<file path="src/rtl/teclado_cajero_if.sv">
// Keypad-to-controller bundle: raw key strobes in, PIN digits / committed amount out.
// The slave modport is the keypad front-end; the master side is scanner plus ATM controller.
interface teclado_cajero_if #(
   parameter int ANCHO_MONTO = 32
);
   logic                   TECLA_STB;
   logic [4:0]             TECLA;
   logic                   MODO_MONTO;
   logic [3:0]             DIGITO;
   logic                   DIGITO_STB;
   logic [ANCHO_MONTO-1:0] MONTO;
   logic                   MONTO_STB;
   logic                   CANCELAR;
   logic                   DESBORDE;

   modport master (
      output TECLA_STB, TECLA, MODO_MONTO,
      input  DIGITO, DIGITO_STB, MONTO, MONTO_STB, CANCELAR, DESBORDE
   );

   modport slave (
      input  TECLA_STB, TECLA, MODO_MONTO,
      output DIGITO, DIGITO_STB, MONTO, MONTO_STB, CANCELAR, DESBORDE
   );
endinterface

</file>
<file path="src/rtl/teclado_cajero.sv">
// ATM keypad front-end: forwards PIN nibbles, accumulates decimal amounts up to ENTER.
// Optional inactivity cancel of partial amounts is built when TECLADO_TIMEOUT_EN is defined.
//
// state  | meaning
// PIN    | PIN entry, data nibbles forwarded on DIGITO
// ACUM   | amount entry, decimal digits accumulated into acc
// LISTO  | amount committed, MONTO/MONTO_STB held until cancel or mode drop
module teclado_cajero #(
   parameter int MAX_DIGITOS    = 8,
   parameter int ANCHO_MONTO    = 32,
   parameter int TIMEOUT_CICLOS = 1000
) (
   input logic              clk,
   input logic              reset,
   teclado_cajero_if.slave  bus
);
   localparam int ANCHO_CNT = $clog2(MAX_DIGITOS + 1);
   localparam logic [ANCHO_CNT-1:0] CNT_MAX = ANCHO_CNT'(MAX_DIGITOS);

   localparam logic [1:0] ST_PIN   = 2'd0;
   localparam logic [1:0] ST_ACUM  = 2'd1;
   localparam logic [1:0] ST_LISTO = 2'd2;

   if (TIMEOUT_CICLOS < 1 || ANCHO_MONTO < 4 || MAX_DIGITOS < 1) begin : g_param_chk
      $error("teclado_cajero: illegal parameter set");
   end

   logic [1:0]             r_estado;
   logic [ANCHO_MONTO-1:0] r_acc;
   logic [ANCHO_CNT-1:0]   r_cnt;
   logic [3:0]             r_digito;
   logic                   r_digito_stb;
   logic [ANCHO_MONTO-1:0] r_monto;
   logic                   r_monto_stb;
   logic                   r_cancelar;
   logic                   r_desborde;

   logic [3:0]             w_nibble;
   logic                   w_dato;
   logic                   w_enter;
   logic                   w_borrar;
   logic                   w_cancel;
   logic                   w_decimal;
   logic                   w_cambio_modo;
   logic                   w_timeout;
   logic [ANCHO_MONTO-1:0] w_acc_sig;

   assign w_nibble  = bus.TECLA[3:0];
   assign w_dato    = bus.TECLA_STB && !bus.TECLA[4];
   assign w_enter   = bus.TECLA_STB &&  bus.TECLA[4] && (bus.TECLA[1:0] == 2'b00);
   assign w_borrar  = bus.TECLA_STB &&  bus.TECLA[4] && (bus.TECLA[1:0] == 2'b01);
   assign w_cancel  = bus.TECLA_STB &&  bus.TECLA[4] && (bus.TECLA[1:0] == 2'b10);
   assign w_decimal = (w_nibble <= 4'd9);

   // acc*10 as shift-add; wraps silently if MAX_DIGITOS is oversized for ANCHO_MONTO
   assign w_acc_sig = (r_acc << 3) + (r_acc << 1) + ANCHO_MONTO'(w_nibble);

   // Mode change has priority over any key presented in the same cycle
   assign w_cambio_modo = (r_estado == ST_PIN) ? bus.MODO_MONTO : !bus.MODO_MONTO;

`ifdef TECLADO_TIMEOUT_EN
   localparam int ANCHO_TMR = $clog2(TIMEOUT_CICLOS + 1);
   localparam logic [ANCHO_TMR-1:0] TMR_RECARGA = ANCHO_TMR'(TIMEOUT_CICLOS - 1);

   logic [ANCHO_TMR-1:0] r_tmr;
   logic                 w_tmr_activo;

   assign w_tmr_activo = (r_estado == ST_ACUM) && (r_cnt != '0);

   always_ff @(posedge clk or negedge reset) begin
      if (!reset) begin
         r_tmr <= TMR_RECARGA;
      end else if (bus.TECLA_STB) begin
         r_tmr <= TMR_RECARGA;
      end else if (w_tmr_activo && (r_tmr != '0)) begin
         r_tmr <= r_tmr - 1'b1;
      end
   end

   // Reload-to-(N-1) makes the cancel land exactly N cycles after the last key
   assign w_timeout = w_tmr_activo && (r_tmr == '0) && !bus.TECLA_STB;
`else
   assign w_timeout = 1'b0;
`endif

   always_ff @(posedge clk or negedge reset) begin
      if (!reset) begin
         r_estado     <= ST_PIN;
         r_acc        <= '0;
         r_cnt        <= '0;
         r_digito     <= 4'd0;
         r_digito_stb <= 1'b0;
         r_monto      <= '0;
         r_monto_stb  <= 1'b0;
         r_cancelar   <= 1'b0;
         r_desborde   <= 1'b0;
      end else begin
         r_digito_stb <= 1'b0;
         r_cancelar   <= 1'b0;
         if (w_cambio_modo) begin
            if (r_estado == ST_PIN) begin
               r_estado <= ST_ACUM;
            end else begin
               r_estado    <= ST_PIN;
               r_acc       <= '0;
               r_cnt       <= '0;
               r_monto     <= '0;
               r_monto_stb <= 1'b0;
               r_desborde  <= 1'b0;
            end
         end else begin
            case (r_estado)
               ST_PIN: begin
                  if (w_dato) begin
                     r_digito     <= w_nibble;
                     r_digito_stb <= 1'b1;
                  end
                  if (w_cancel) begin
                     r_cancelar <= 1'b1;
                  end
               end
               ST_ACUM: begin
                  if (w_dato) begin
                     if (w_decimal) begin
                        if (r_cnt < CNT_MAX) begin
                           r_acc <= w_acc_sig;
                           r_cnt <= r_cnt + 1'b1;
                        end else begin
                           r_desborde <= 1'b1;
                        end
                     end
                  end else if (w_borrar) begin
                     r_acc      <= '0;
                     r_cnt      <= '0;
                     r_desborde <= 1'b0;
                  end else if (w_enter) begin
                     if (r_cnt != '0) begin
                        r_monto     <= r_acc;
                        r_monto_stb <= 1'b1;
                        r_estado    <= ST_LISTO;
                     end
                  end else if (w_cancel || w_timeout) begin
                     r_acc      <= '0;
                     r_cnt      <= '0;
                     r_cancelar <= 1'b1;
                  end
               end
               ST_LISTO: begin
                  if (w_cancel) begin
                     r_monto     <= '0;
                     r_monto_stb <= 1'b0;
                     r_acc       <= '0;
                     r_cnt       <= '0;
                     r_cancelar  <= 1'b1;
                     r_estado    <= ST_ACUM;
                  end
               end
               default: begin
                  r_estado <= ST_PIN;
               end
            endcase
         end
      end
   end

   assign bus.DIGITO     = r_digito;
   assign bus.DIGITO_STB = r_digito_stb;
   assign bus.MONTO      = r_monto;
   assign bus.MONTO_STB  = r_monto_stb;
   assign bus.CANCELAR   = r_cancelar;
   assign bus.DESBORDE   = r_desborde;

endmodule

</file>
<file path="src/flat_wrapper.sv">
// flat-port wrapper written by rule: the top's interface ports become plain ports
module teclado_cajero_flat 
#(
   parameter int MAX_DIGITOS    = 8,
   parameter int ANCHO_MONTO    = 32,
   parameter int TIMEOUT_CICLOS = 1000
)
  (clk, reset, bus_TECLA_STB, bus_TECLA, bus_MODO_MONTO, bus_DIGITO, bus_DIGITO_STB, bus_MONTO, bus_MONTO_STB, bus_CANCELAR, bus_DESBORDE);
  teclado_cajero_if #(.ANCHO_MONTO(ANCHO_MONTO)) bus_i ();
  input logic clk;
  input logic reset;
  input wire logic [$bits(bus_i.TECLA_STB)-1:0] bus_TECLA_STB;
  input wire logic [$bits(bus_i.TECLA)-1:0] bus_TECLA;
  input wire logic [$bits(bus_i.MODO_MONTO)-1:0] bus_MODO_MONTO;
  output wire logic [$bits(bus_i.DIGITO)-1:0] bus_DIGITO;
  output wire logic [$bits(bus_i.DIGITO_STB)-1:0] bus_DIGITO_STB;
  output wire logic [$bits(bus_i.MONTO)-1:0] bus_MONTO;
  output wire logic [$bits(bus_i.MONTO_STB)-1:0] bus_MONTO_STB;
  output wire logic [$bits(bus_i.CANCELAR)-1:0] bus_CANCELAR;
  output wire logic [$bits(bus_i.DESBORDE)-1:0] bus_DESBORDE;
  assign bus_i.TECLA_STB = bus_TECLA_STB;
  assign bus_i.TECLA = bus_TECLA;
  assign bus_i.MODO_MONTO = bus_MODO_MONTO;
  assign bus_DIGITO = bus_i.DIGITO;
  assign bus_DIGITO_STB = bus_i.DIGITO_STB;
  assign bus_MONTO = bus_i.MONTO;
  assign bus_MONTO_STB = bus_i.MONTO_STB;
  assign bus_CANCELAR = bus_i.CANCELAR;
  assign bus_DESBORDE = bus_i.DESBORDE;
  teclado_cajero #(.MAX_DIGITOS(MAX_DIGITOS), .ANCHO_MONTO(ANCHO_MONTO), .TIMEOUT_CICLOS(TIMEOUT_CICLOS)) u_core (.clk(clk), .reset(reset), .bus(bus_i));
endmodule
</file>
<file path="config.mk">
export PLATFORM = asap7
export DESIGN_NAME = teclado_cajero_flat
export DESIGN_NICKNAME = d
export VERILOG_FILES = /design/src/rtl/teclado_cajero_if.sv /design/src/rtl/teclado_cajero.sv /design/src/flat_wrapper.sv
export SDC_FILE = /design/constraint.sdc
export NUM_CORES = 1
export LEC_CHECK = 0
export ABC_CLOCK_PERIOD_IN_PS = 670
export BUFFER_PORTS_ARGS = -buffer_cell BUFx2_ASAP7_75t_R
export CORE_MARGIN = 1
export CORE_UTILIZATION = 56
export CORNER = WC
export DETAILED_ROUTE_END_ITERATION = 10
export GPL_TIMING_DRIVEN = 0
export PLACE_DENSITY = 0.85
export SLEW_MARGIN = 20
export SYNTH_ARGS = -nofsm -noshare
export SYNTH_HDL_FRONTEND = slang
export SYNTH_SLANG_ARGS = --single-unit
</file>
<file path="constraint.sdc">
# times in ps, capacitances in fF
create_clock -name clk -period 670 [get_ports clk]
set_input_delay 67 -clock clk [delete_from_list [all_inputs] [get_ports clk]]
set_output_delay 67 -clock clk [all_outputs]
set_load 1 [all_outputs]
</file>
=== Word level (Yosys, flattened, before mapping) ===
Index checks and enable logic that the tools add are counted.

* Add/subtract/negate cells: 3
* Order comparisons: 2
* Equal/unequal tests: 16
* Multiplexer cells: 57
* Bitwise gates (word level): 1
* Reductions and logical operators: 19

{| class="wikitable"
|+ Operators by type and width
! operator !! count
|-
| $mux 32 || 14
|-
| $pmux 32 s2 || 2
|-
| $add 32x32->32 || 1
|-
| $add 32x4->32 || 1
|-
| $mux 4 || 8
|-
| $mux 1 || 23
|-
| $mux 2 || 6
|-
| $ne 3x3->1 const B || 4
|-
| $reduce_and 5->1 || 2
|-
| $ne 3x1->1 const B || 3
|-
| $ne 4x4->1 const B || 2
|-
| $pmux 4 s2 || 1
|-
| $reduce_and 7->1 || 1
|-
| $pmux 2 s3 || 1
|-
| $reduce_and 6->1 || 1
|-
| $reduce_bool 3->1 || 2
|-
| $logic_and 1x1->1 || 5
|-
| $ne 5x4->1 const B || 1
|-
| $add 4x1->4 const B || 1
|-
| $eq 2x1->1 const B || 2
|-
| $eq 2x2->1 const B || 2
|-
| $le 4x4->1 const B || 1
|-
| $logic_not 2->1 || 2
|-
| $lt 4x4->1 const B || 1
|-
| 9 further kinds || 11
|}

* Register bits: 78
* Bits of input ports: 9
* Output and inout bits: 40

=== Longest topological paths before layout ===
Gate-level depths: netlist of run 1.

* Depth after elaboration: 8
* Mapped depth: 12
* Depth with buffers taken out: 11

=== Worst setup path after synthesis of run 1 ===
Ideal clock, no wire load.

* Path kind: register to register
* Start: register u_core.r_acc[2]
* End: register u_core.r_acc[20]
* Arrival: 669.2 ps
* Path slack: -33.4 ps
* Cell stages (with the launch flop): 12
* Cell sequence: DFFASRHQNx1 INVx1 FAx1 INVx1 OA21x2 OA211x2 OR3x1 AO221x1 AO221x1 AO221x1 XOR2x2 AO22x2

* Word-level cells in the longest chain between the ends: 7

{| class="wikitable"
|+ Ends and longest elaborated chain
! element !! RTL line !! text
|-
| start, declared || teclado_cajero.sv:29 || <nowiki>logic [ANCHO_MONTO-1:0] r_acc;</nowiki>
|-
| start signal, assigned || teclado_cajero.sv:126 || <nowiki>r_acc <= w_acc_sig;</nowiki>
|-
| $add 32x32->32 || teclado_cajero.sv:56 || <nowiki>assign w_acc_sig = (r_acc << 3) + (r_acc << 1) + ANCHO_MONTO'(w_nibble);</nowiki>
|-
| $add 32x4->32 || teclado_cajero.sv:56 ||
|-
| $mux 32 || teclado_cajero.sv:125 || <nowiki>if (r_cnt < CNT_MAX) begin</nowiki>
|-
| $mux 32 || teclado_cajero.sv:124 || <nowiki>if (w_decimal) begin</nowiki>
|-
| $mux 32 || teclado_cajero.sv:123 || <nowiki>if (w_dato) begin</nowiki>
|-
| $pmux 32 s2 || teclado_cajero.sv:112 || <nowiki>case (r_estado)</nowiki>
|-
| $mux 32 || teclado_cajero.sv:100 || <nowiki>if (w_cambio_modo) begin</nowiki>
|}

No other way between the ends. The select of a mux whose other input is x is not followed.
A chain may end at the register's enable or synchronous reset.

=== Worst setup path after layout of run 1 ===
* Start: register u_core.r_acc[1]
* End: register u_core.r_acc[20]

Same word-level chain as after synthesis.

==> results of run 1 <==
cells by family after synthesis:
group,after synthesis,synth area share [%]
AO/OA/AOI/OAI,187,24.48
XOR/XNOR,85,14.18
adder cells (fa/ha/maj),20,2.865
buffers and inverters,148,8.400
flip-flops,78,30.58
other,1,0.04524
AND/OR/NAND/NOR,212,19.45
cells in the mapped netlist (all sizes together) (2+ instances only):
master	n	area (µm²)
XOR2	27	4.330
NAND2	37	3.237
AND2	43	3.762
AO21	41	3.601
XNOR2	58	9.375
OA211	11	1.283
OA21	16	1.633
INV	100	4.374
AOI21	4	0.4666
AO32	7	0.8165
MAJ	18	2.362
OA22	3	0.4374
NOR2	25	2.187
AO211	2	0.4666
OAI22	41	5.978
FA	2	0.4082
BUF	48	3.747
OR4	4	0.4082
AND4	9	0.9185
AOI211	4	0.6998
OR2	18	1.575
AO221	8	1.166
OA31	5	1.094
AOI22	3	0.4374
AND3	30	2.624
OAI21	14	1.633
AO22	24	3.164
DFFASRHQN	78	29.57
OR3	45	3.937
power by group:
| group | total (W) | internal, W | leakage, nW | switching [W] |
|---|---|---|---|---|
| sequential | 0.0000700 | 0.0000673 | 143 | 0.00000252 |
| combinational | 0.0000614 | 0.0000248 | 1250 | 0.0000354 |
| clock | 0.0000713 | 0.0000321 | 29.6 | 0.0000391 |
per-stage QoR:
stage	utilization (%)	total power (W)	hold slack (ps)	std cells	worst slack, ps
after floorplan	-	0.0001169	38.75	808	-21.29
after global placement	62.84	0.0001283	83.42	952	-86.99
after detailed placement	63.23	0.0001297	83.99	954	-95.16
final	65.40	0.0002028	11.61	993	1.187
after global routing	65.40	0.0002098	1.931	993	-22.04
after CTS	65.21	0.0002028	1.103	989	3.447
registers in the layout (all words and copies together), names as in the netlist:
register               flops
u_core.bus.MONTO          32
u_core.r_acc              32
u_core.bus.DIGITO          4
u_core.r_cnt               4
u_core.r_estado            2
u_core.bus.CANCELAR        1
u_core.bus.DESBORDE        1
u_core.bus.DIGITO_STB      1
u_core.bus.MONTO_STB       1
final cells by class:
type / count / area (µm²) / share of cell area (%)
buffer: 48 / 3.835 / 3.462
clock buffer: 12 / 1.400 / 1.264
clock inverter: 4 / 0.3353 / 0.3028
inverter: 100 / 4.403 / 3.975
multi-input combinational: 504 / 59.03 / 53.30
sequential: 78 / 29.57 / 26.69
tap: 96 / 2.799 / 2.527
tie: 78 / 3.412 / 3.080
timing repair buffer: 73 / 5.978 / 5.397
worst paths after layout:
kind	from	endpoint	slack [ps]	depth (start not counted)
setup reg to reg	u_core.r_acc[1]$_DFFE_PN0P_	u_core.r_acc[20]$_DFFE_PN0P_	1	12
hold / removal	bus_TECLA[2]	u_core.bus.DIGITO[2]$_DFFE_PN0P_	12	2
max in group asynchronous	reset	u_core.r_acc[12]$_DFFE_PN0P_	547	4
hold reg to reg	u_core.bus.MONTO_STB$_DFFE_PN0P_	u_core.bus.MONTO_STB$_DFFE_PN0P_	83	1
min in group asynchronous	reset	u_core.r_acc[26]$_DFFE_PN0P_	23	3
setup / recovery	u_core.r_acc[1]$_DFFE_PN0P_	u_core.r_acc[20]$_DFFE_PN0P_	1	12
metal layers:
layer	up-vias	wire [µm]	share of wire, %
M1	2719	-	-
M2	3978	684	35
M3	407	1017	53
M4	58	190	9.8
M5	0	45	2.3
M6	0	0	0
M7	-	0	0
cells in the final DEF, fill, tap and decap left out, types with 3 or more instances in the layout:
master,netlist,layout
BUFx3,6,9
DFFASRHQNx1,78,78
AO32x1,7,7
MAJx2,18,18
OA31x2,5,5
AND3x1,30,29
AOI22x1,3,3
OR2x2,18,18
XNOR2x1,5,5
AOI211x1,4,4
OA211x2,11,11
XNOR2x2,53,53
NOR2x1,25,24
AO221x1,8,8
BUFx6f,1,4
XOR2x2,27,27
OR4x1,4,4
OA22x2,3,3
AOI21x1,4,4
INVx1,100,98
AND2x2,43,43
AND4x1,9,9
AO22x1,23,23
OAI21x1,14,14
NAND2x1,37,37
OAI22x1,41,41
TIEHIx1,1,78
OR3x1,45,45
OA21x2,16,16
BUFx2,39,105
BUFx4,0,10
AO21x1,40,39
what timing repair did:
item	in CTS	in global routing
hold buffers	4	1
gates resized for setup	4	2
setup buffers	15	3
endpoints found under the setup margin	18	8
pin swaps	5	11
hold endpoints to repair	20	2
worst max-delay path: cells and delay by family (launching register included):
kind            cells  cell delay (ps)
compound gates      6              282
flops               1               99
fa+ha+maj           1               71
buf+inv             2               65
simple gates        2               64
xor+xnor            1               57
==> reports/results.ini, run 1 <==
[outcome]
status = finished clean

[worst_setup_path]
crit_path_max_incr_delay_ps = 99
slowest_stage = DFFASRHQNx1
crit_path_end_kind = flop
critPathArrivalTime_ps = 735
crit_top_cell = AO221x1
crit_path_cell_trace = BUFx6f -> NOR2x2 -> FAx1 -> INVx1 -> OA21x2 -> OA211x2 -> OR3x1 -> AO221x1 -> AO221x1 -> AO221x1 -> XOR2x2 -> AO22x2
worst-setup-path-type = reg2reg
cp_max_fo = 3
critPathLaunchType = flop
crit_required_ps = 737

[sta]
rsz0062_at_grt = true
period_share_pct = 99.82
setup_tns_ps = 0
maxSlewHeadroom_pct = 65.21
fin_crit_ps = 668.8
tightest_slew_ps = 111.3
hold_viol = 0
timing.fmax_mhz = 1495
skew_ps = 6.769
setup_viol_count_final = 0
drv_slew = 0

[cts]
clock_latency_ps = 96
path_clk_slew_ps = 39
clock-sinks = 78
cts_root_buf = BUFx4
cts_buffers = 9
cts_tree = built
cts_max_level = 3
max-clock-path-buffers = 2

[synth]
synthArstFlopShare_pct = 100.0
yosys_warnings = 1
synth.avg_cell_area_um2 = 0.1323
ys_seq_area_share_pct = 30.58
ys_ff_latch = 78
synth_top_flop_cell = DFFASRHQNx1
syn_area_um2 = 96.68
syn_inst = 731
synth.distinct_cells = 41

[drt]
route.detailed.drc = 0
ant_nets = 0
drt-initial-drc-count = 268
vias = 7162
vias_per_cell = 7.212
drt_wl_total_mm = 1.937
firstDrtPassIters = 4
wl_per_cell_um = 1.951

[global_routing]
grt_pass1_vias = 6642
m3_usage_pct = 22.32
grt_pass1_wl_mm = 3.141
track_usage_pct = 10.48
m2_usage_pct = 23.66
grt_max_degree = 32
grt-ovfl-total = 0
grt.busiest_layer = M2
grt_use_m4_pct = 2.460

[floorplan]
die_w_um = 15.14
coreArea_um2 = 169.4
start_util_pct = 57.09
die_area_um2 = 229.2
row_count = 48
die_h_um = 15.14
io_pins = 49

[hold_path]
hold_path.class = in2reg

[finish]
fin_area_um2 = 110.8
layout-drive-gt1-share_pct = 38.35
n_antenna_cell = 0
nFillCells = 910
nNetsFinal = 903
syn_to_final_growth_pct = 14.57

[placed_design]
place.gp.congestion = 0.5675
io_buffers = 48
dpl.hpwl_mm = 1.468
postPlaceCellArea_um2 = 107.1

[run]
drv_cap = 0

[pwr]
p_per_area_nw_per_um2 = 1830
peakVddDrop_mv = 0.7946
power_leakage_nw = 1420

Note: power is estimated with default switching activity, not from simulation.
==> inputs of run 2 (changes only) <==
ABC_CLOCK_PERIOD_IN_PS = 540   (was 670)
clock period = 540 ps   (was 670 ps; I/O delays follow)
==> run 2 against run 1 <==
Net effect:
- cell count rose by 1.0%
- the run now ends with negative setup slack unresolved
- power rose by 22%
- non-clock buffer count rose by 10
- clock power rose by 18%
- via count rose by 1.8%
- sequential cell count did not move
- critical endpoint is now u_core.r_acc[24]$_DFFE_PN0P_
- critical path type unchanged
- utilization rose by 0.56 points
- hold slack got worse by 5.2 ps
==> reports/results.ini, run 2 (synthesized netlist as in run 1, its figures left out) <==
[outcome]
status = complete, but fails checks
violations = negative setup slack

[sta]
tightest_slew_ps = 148.2
skew_ps = 6.684
maxSlewHeadroom_pct = 53.70
fin_crit_ps = 665.8
setup_viol_count_final = 23
setup_tns_ps = -1926
drv_slew = 0
timing.fmax_mhz = 1502
period_share_pct = 123.3
rsz0062_at_grt = true
hold_viol = 0
fin_ws_ps = -125.8

[worst_setup_path]
worstPathBufferInverterCount = 3
regToRegEndpoint = u_core.r_acc[24]$_DFFE_PN0P_
r2r_slack_ps = -126
crit_required_ps = 609
worst-setup-path-type = reg2reg
setup.worst_path.end = u_core.r_acc[24]$_DFFE_PN0P_
startpoint = u_core.r_acc[1]$_DFFE_PN0P_
rr_startpoint = u_core.r_acc[1]$_DFFE_PN0P_
cp_max_fo = 3
crit_path_end_kind = flop
crit_cells = 13
crit_top_cell = AO221x1
critPathLaunchType = flop
crit_family = compound AO/OA/AOI/OAI gates
worstRegToRegCells = 13
slowest_stage = DFFASRHQNx1
crit_path_cell_trace = BUFx6f -> NOR2x2 -> FAx1 -> INVx1 -> OA21x2 -> OA211x2 -> OR3x1 -> AO221x1 -> AO221x1 -> AO221x1 -> BUFx3 -> AOI211x1 -> OR3x1
crit_path_max_incr_delay_ps = 99
critPathArrivalTime_ps = 734

[global_routing]
track_usage_pct = 10.56
grt-ovfl-total = 0
grt_pass1_wl_mm = 3.138
grt_max_degree = 31
grt_pass1_vias = 6462

[finish]
layout_common_cells = BUFx2 (108), INVx1 (97), DFFASRHQNx1 (78), TIEHIx1 (78), XNOR2x2 (53)
syn_to_final_growth_pct = 15.55
n_antenna_cell = 0
layout_commonest_cell = BUFx2
layout-drive-gt1-share_pct = 39.47
nNetsFinal = 913
instances_no_fill = 1003
fin_util_pct = 65.96

[drt]
route.detailed.drc = 0
drt_wl_total_mm = 1.956
vias_per_cell = 7.270
drt-initial-drc-count = 197
firstDrtPassIters = 6
vias = 7292
ant_nets = 0
wl_per_cell_um = 1.950

[placed_design]
io_buffers = 48
dpl.hpwl_mm = 1.480
placed_cells = 954
pre_cts_slack_ps = -217.0
place.gp.congestion = 0.5711

[cts]
clock-sinks = 78
max-clock-path-buffers = 2
cts_tree = built
cts_root_buf = BUFx4
path_clk_slew_ps = 39
cts_buffers = 9
clock_latency_ps = 97
cts_max_level = 3

[floorplan]
start_util_pct = 57.09
coreArea_um2 = 169.4
die_w_um = 15.14
io_pins = 49
die_h_um = 15.14
die_area_um2 = 229.2
row_count = 48

[run]
drv_cap = 0

[pwr]
power_leakage_nw = 1449
p_per_area_nw_per_um2 = 2218
p_total_w = 0.0002478
peakVddDrop_mv = 1.033

[hold_path]
hold_path.class = in2async

[run 2: changes by cell type in the layout (fill, tap and decap cells not counted), sizes merged]
cell,change
BUF,+10
[run 2: layout make-up]
cell class / instances / area, µm²
Clock inverter: 4 / 0.3645
Multi-Input combinational cell: 504 / 59.22
Timing Repair Buffer: 83 / 6.823
Tap cell: 96 / 2.799
Sequential cell: 78 / 29.57
Inverter: 100 / 4.418
Buffer: 48 / 3.835
Tie cell: 78 / 3.412
Fill cell: 883 / 57.65
Clock buffer: 12 / 1.268
[run 2: worst min-delay path by stage]
stage	start	endpoint	slack (ps)	depth (start not counted)
after floorplan	reset	u_core.bus.CANCELAR$_DFF_PN0_	26	0
after global placement	u_core.bus.MONTO_STB$_DFFE_PN0P_	u_core.bus.MONTO_STB$_DFFE_PN0P_	83	1
after detailed placement	reset	u_core.bus.MONTO[30]$_DFFE_PN0P_	78	1
after CTS	reset	u_core.bus.MONTO[23]$_DFFE_PN0P_	5	3
after global routing	reset	u_core.bus.MONTO[27]$_DFFE_PN0P_	2	3
final	reset	u_core.bus.MONTO[27]$_DFFE_PN0P_	6	3
[run 2: tightest hold or removal path, stage by stage]
cell and delay (ps):
BUFx2 19, BUFx4 37, BUFx16f 35
[run 2: metrics by stage]
stage	hold WS (ps)	cell area [µm²]
after floorplan	25.75	100.1
after global placement	83.24	106.4
after detailed placement	78.48	107.1
after CTS	4.926	111.1
after global routing	1.572	111.7
final	6.447	111.7
[run 2: per-layer routing]
layer	GRT usage, %	wire length (µm)
M5	2.831	45
M7	0	0
M2	24.19	686
M3	22.26	1026
M4	1.940	197
M6	0	0
[run 2: repair_timing]
item | in CTS | in global routing
setup endpoints to repair | 27 | 25
endpoints found under the hold margin | 26 | 0
hold buffers | 6 | 0
setup buffers | 22 | 5
gates resized for setup | 11 | 8
pin swaps | 17 | 5
cloned | 0 | 0
[run 2: where the power goes]
part	total, W	switching (W)	internal (W)
logic	0.0000767	0.0000445	0.0000310
registers	0.0000868	0.00000305	0.0000836
clock network	0.0000843	0.0000488	0.0000355
==> inputs of run 3 (changes only) <==
CORE_ASPECT_RATIO = 1.4   (was default)
==> run 3 against run 2 <==
Net effect:
- the flow still finishes with violations (negative setup slack)
- die area up 0.32%
- register-to-register slack worse by 9.9 ps
- critical path type unchanged
- power fell by 1.7%
- critical path depth did not move
- setup slack worse by 9.9 ps
- count of clock-buffer cells in the layout did not move
- global-route usage hardly changed
- first-iteration DRC count down 25%
- sequential power about the same
==> reports/results.ini, run 3 (synthesized netlist as in run 1, its figures left out) <==
[cts]
clock-sinks = 78
path_clk_slew_ps = 36
cts_tree = built
cts_root_buf = BUFx4
max-clock-path-buffers = 2
cts_buffers = 9
cts_max_level = 3
clock_latency_ps = 94

[worst_setup_path]
cp_max_fo = 3
regToRegEndpoint = u_core.r_acc[24]$_DFFE_PN0P_
slowest_stage = DFFASRHQNx1
startpoint = u_core.r_acc[1]$_DFFE_PN0P_
crit_required_ps = 606
crit_top_cell = AO221x1
worstRegToRegCells = 13
critPathArrivalTime_ps = 741
r2r_slack_ps = -136
crit_path_max_incr_delay_ps = 96
crit_family = compound AO/OA/AOI/OAI gates
crit_path_end_kind = flop
worstPathBufferInverterCount = 3
crit_path_cell_trace = BUFx6f -> NOR2x2 -> FAx1 -> INVx1 -> OA21x2 -> OA211x2 -> OR3x1 -> AO221x1 -> AO221x1 -> AO221x1 -> BUFx3 -> AOI211x1 -> OR3x1
rr_startpoint = u_core.r_acc[1]$_DFFE_PN0P_
worst-setup-path-type = reg2reg
critPathLaunchType = flop

[pwr]
power_leakage_nw = 1451
peakVddDrop_mv = 1.863
p_per_area_nw_per_um2 = 2167

[floorplan]
die_h_um = 17.55
coreArea_um2 = 170.4
die_w_um = 13.10
row_count = 57
io_pins = 49
die_area_um2 = 229.9
start_util_pct = 56.75

[global_routing]
grt_pass1_vias = 6607
grt_max_degree = 35
grt-ovfl-total = 0
grt_pass1_wl_mm = 3.128
track_usage_pct = 10.59

[drt]
route.detailed.drc = 0
vias_per_cell = 6.965
drt-initial-drc-count = 147
vias = 7132
drt_wl_total_mm = 1.978
firstDrtPassIters = 4
wl_per_cell_um = 1.932
ant_nets = 0

[hold_path]
hold_depth = 3
hold_start = bus_MODO_MONTO
hold_path.class = in2reg
min_to = u_core.r_estado[1]$_DFFE_PN0P_

[sta]
setup_viol_count_final = 24
fin_ws_ps = -135.7
drv_slew = 0
skew_ps = 6.504
timing.fmax_mhz = 1480
maxSlewHeadroom_pct = 63.13
hold_viol = 0
rsz0062_at_grt = true
period_share_pct = 125.1
fin_hold_ws_ps = 13.65
tightest_slew_ps = 118.0
fin_crit_ps = 675.7

[finish]
nFillCells = 870
fin_util_pct = 65.97
layout-drive-gt1-share_pct = 40.00
layout_common_cells = BUFx2 (112), INVx1 (97), DFFASRHQNx1 (78), TIEHIx1 (78), XNOR2x2 (53)
syn_to_final_growth_pct = 16.26
n_antenna_cell = 0
nNetsFinal = 917
layout_commonest_cell = BUFx2

[outcome]
violations = negative setup slack
status = complete, but fails checks

[run]
drv_cap = 0

[placed_design]
io_buffers = 48
dpl.hpwl_mm = 1.506
place.gp.congestion = 0.5643

==> run 3: through the flow <==
step | setup TNS, ps | area [µm²] | total power [W] | std cells | setup slack (ps)
6_report | -2042 | 112.4 | 0.0002435 | 1024 | -135.7
5_1_grt | -2350 | 112.4 | 0.0002529 | 1024 | -153.1
4_1_cts | -1714 | 111.4 | 0.0002440 | 1013 | -126.5
3_5_place_dp | -3717 | 107.6 | 0.0001612 | 972 | -222.4
3_3_place_gp | -3745 | 106.9 | 0.0001592 | 970 | -223.8
2_1_floorplan | -2068 | 100.1 | 0.0001447 | 808 | -148.6
==> run 3: timing repair <==
| item | 4_1_cts | 5_1_grt |
|---|---|---|
| pin swaps | 27 | 21 |
| cloned | 0 | 0 |
| setup buffers | 21 | 10 |
| endpoints found under the setup margin | 27 | 22 |
| resized for setup | 13 | 10 |
| hold endpoints to repair | 17 | 6 |
| hold buffers | 5 | 2 |
==> run 3: how the worst max path moves through the flow <==
| stage | to | cells after the start |
|---|---|---|
| floorplan | u_core.r_acc[20]$_DFFE_PN0P_ | 11 |
| global placement | u_core.r_acc[20]$_DFFE_PN0P_ | 8 |
| detailed placement | u_core.r_acc[20]$_DFFE_PN0P_ | 8 |
| CTS | u_core.r_acc[26]$_DFFE_PN0P_ | 12 |
| global route | u_core.r_acc[24]$_DFFE_PN0P_ | 13 |
| finish | u_core.r_acc[24]$_DFFE_PN0P_ | 13 |
==> run 3: area by class of cell <==
cell class | count | area, µm² | area share (%)
plain buffers | 47 | 3.689 | 3.282
well taps | 114 | 3.324 | 2.958
tie cells | 78 | 3.412 | 3.035
clock inverters | 3 | 0.2479 | 0.2205
clock buffers | 12 | 1.239 | 1.103
multi-input cells | 504 | 59.22 | 52.69
repair buffers | 88 | 7.275 | 6.473
inverters | 100 | 4.418 | 3.930
flip-flops and latches | 78 | 29.57 | 26.31
==> run 3: layer usage <==
metal / vias to the layer above / routed length, µm / track usage [%]
M7: - / 0 / 0
M6: 0 / 0 / 0
M5: 0 / 62 / 3.191
M4: 68 / 135 / 1.754
M3: 368 / 1141 / 24.87
M2: 3950 / 639 / 21.09
M1: 2746 / - / -
==> run 3: power by group <==
part	switching, W	total (W)	internal [W]
sequential	0.00000313	0.0000869	0.0000837
clock	0.0000456	0.0000789	0.0000333
combinational	0.0000448	0.0000777	0.0000316
==> run 3: worst register-to-register path, delay by kind of cell (launching register included) <==
family / cells / stage delay (ps)
AOI/OAI and AO/OA: 6 / 277
adders and majority gates: 1 / 76
DFF: 1 / 96
buffers and inverters: 3 / 103
and+or+nand+nor: 3 / 97
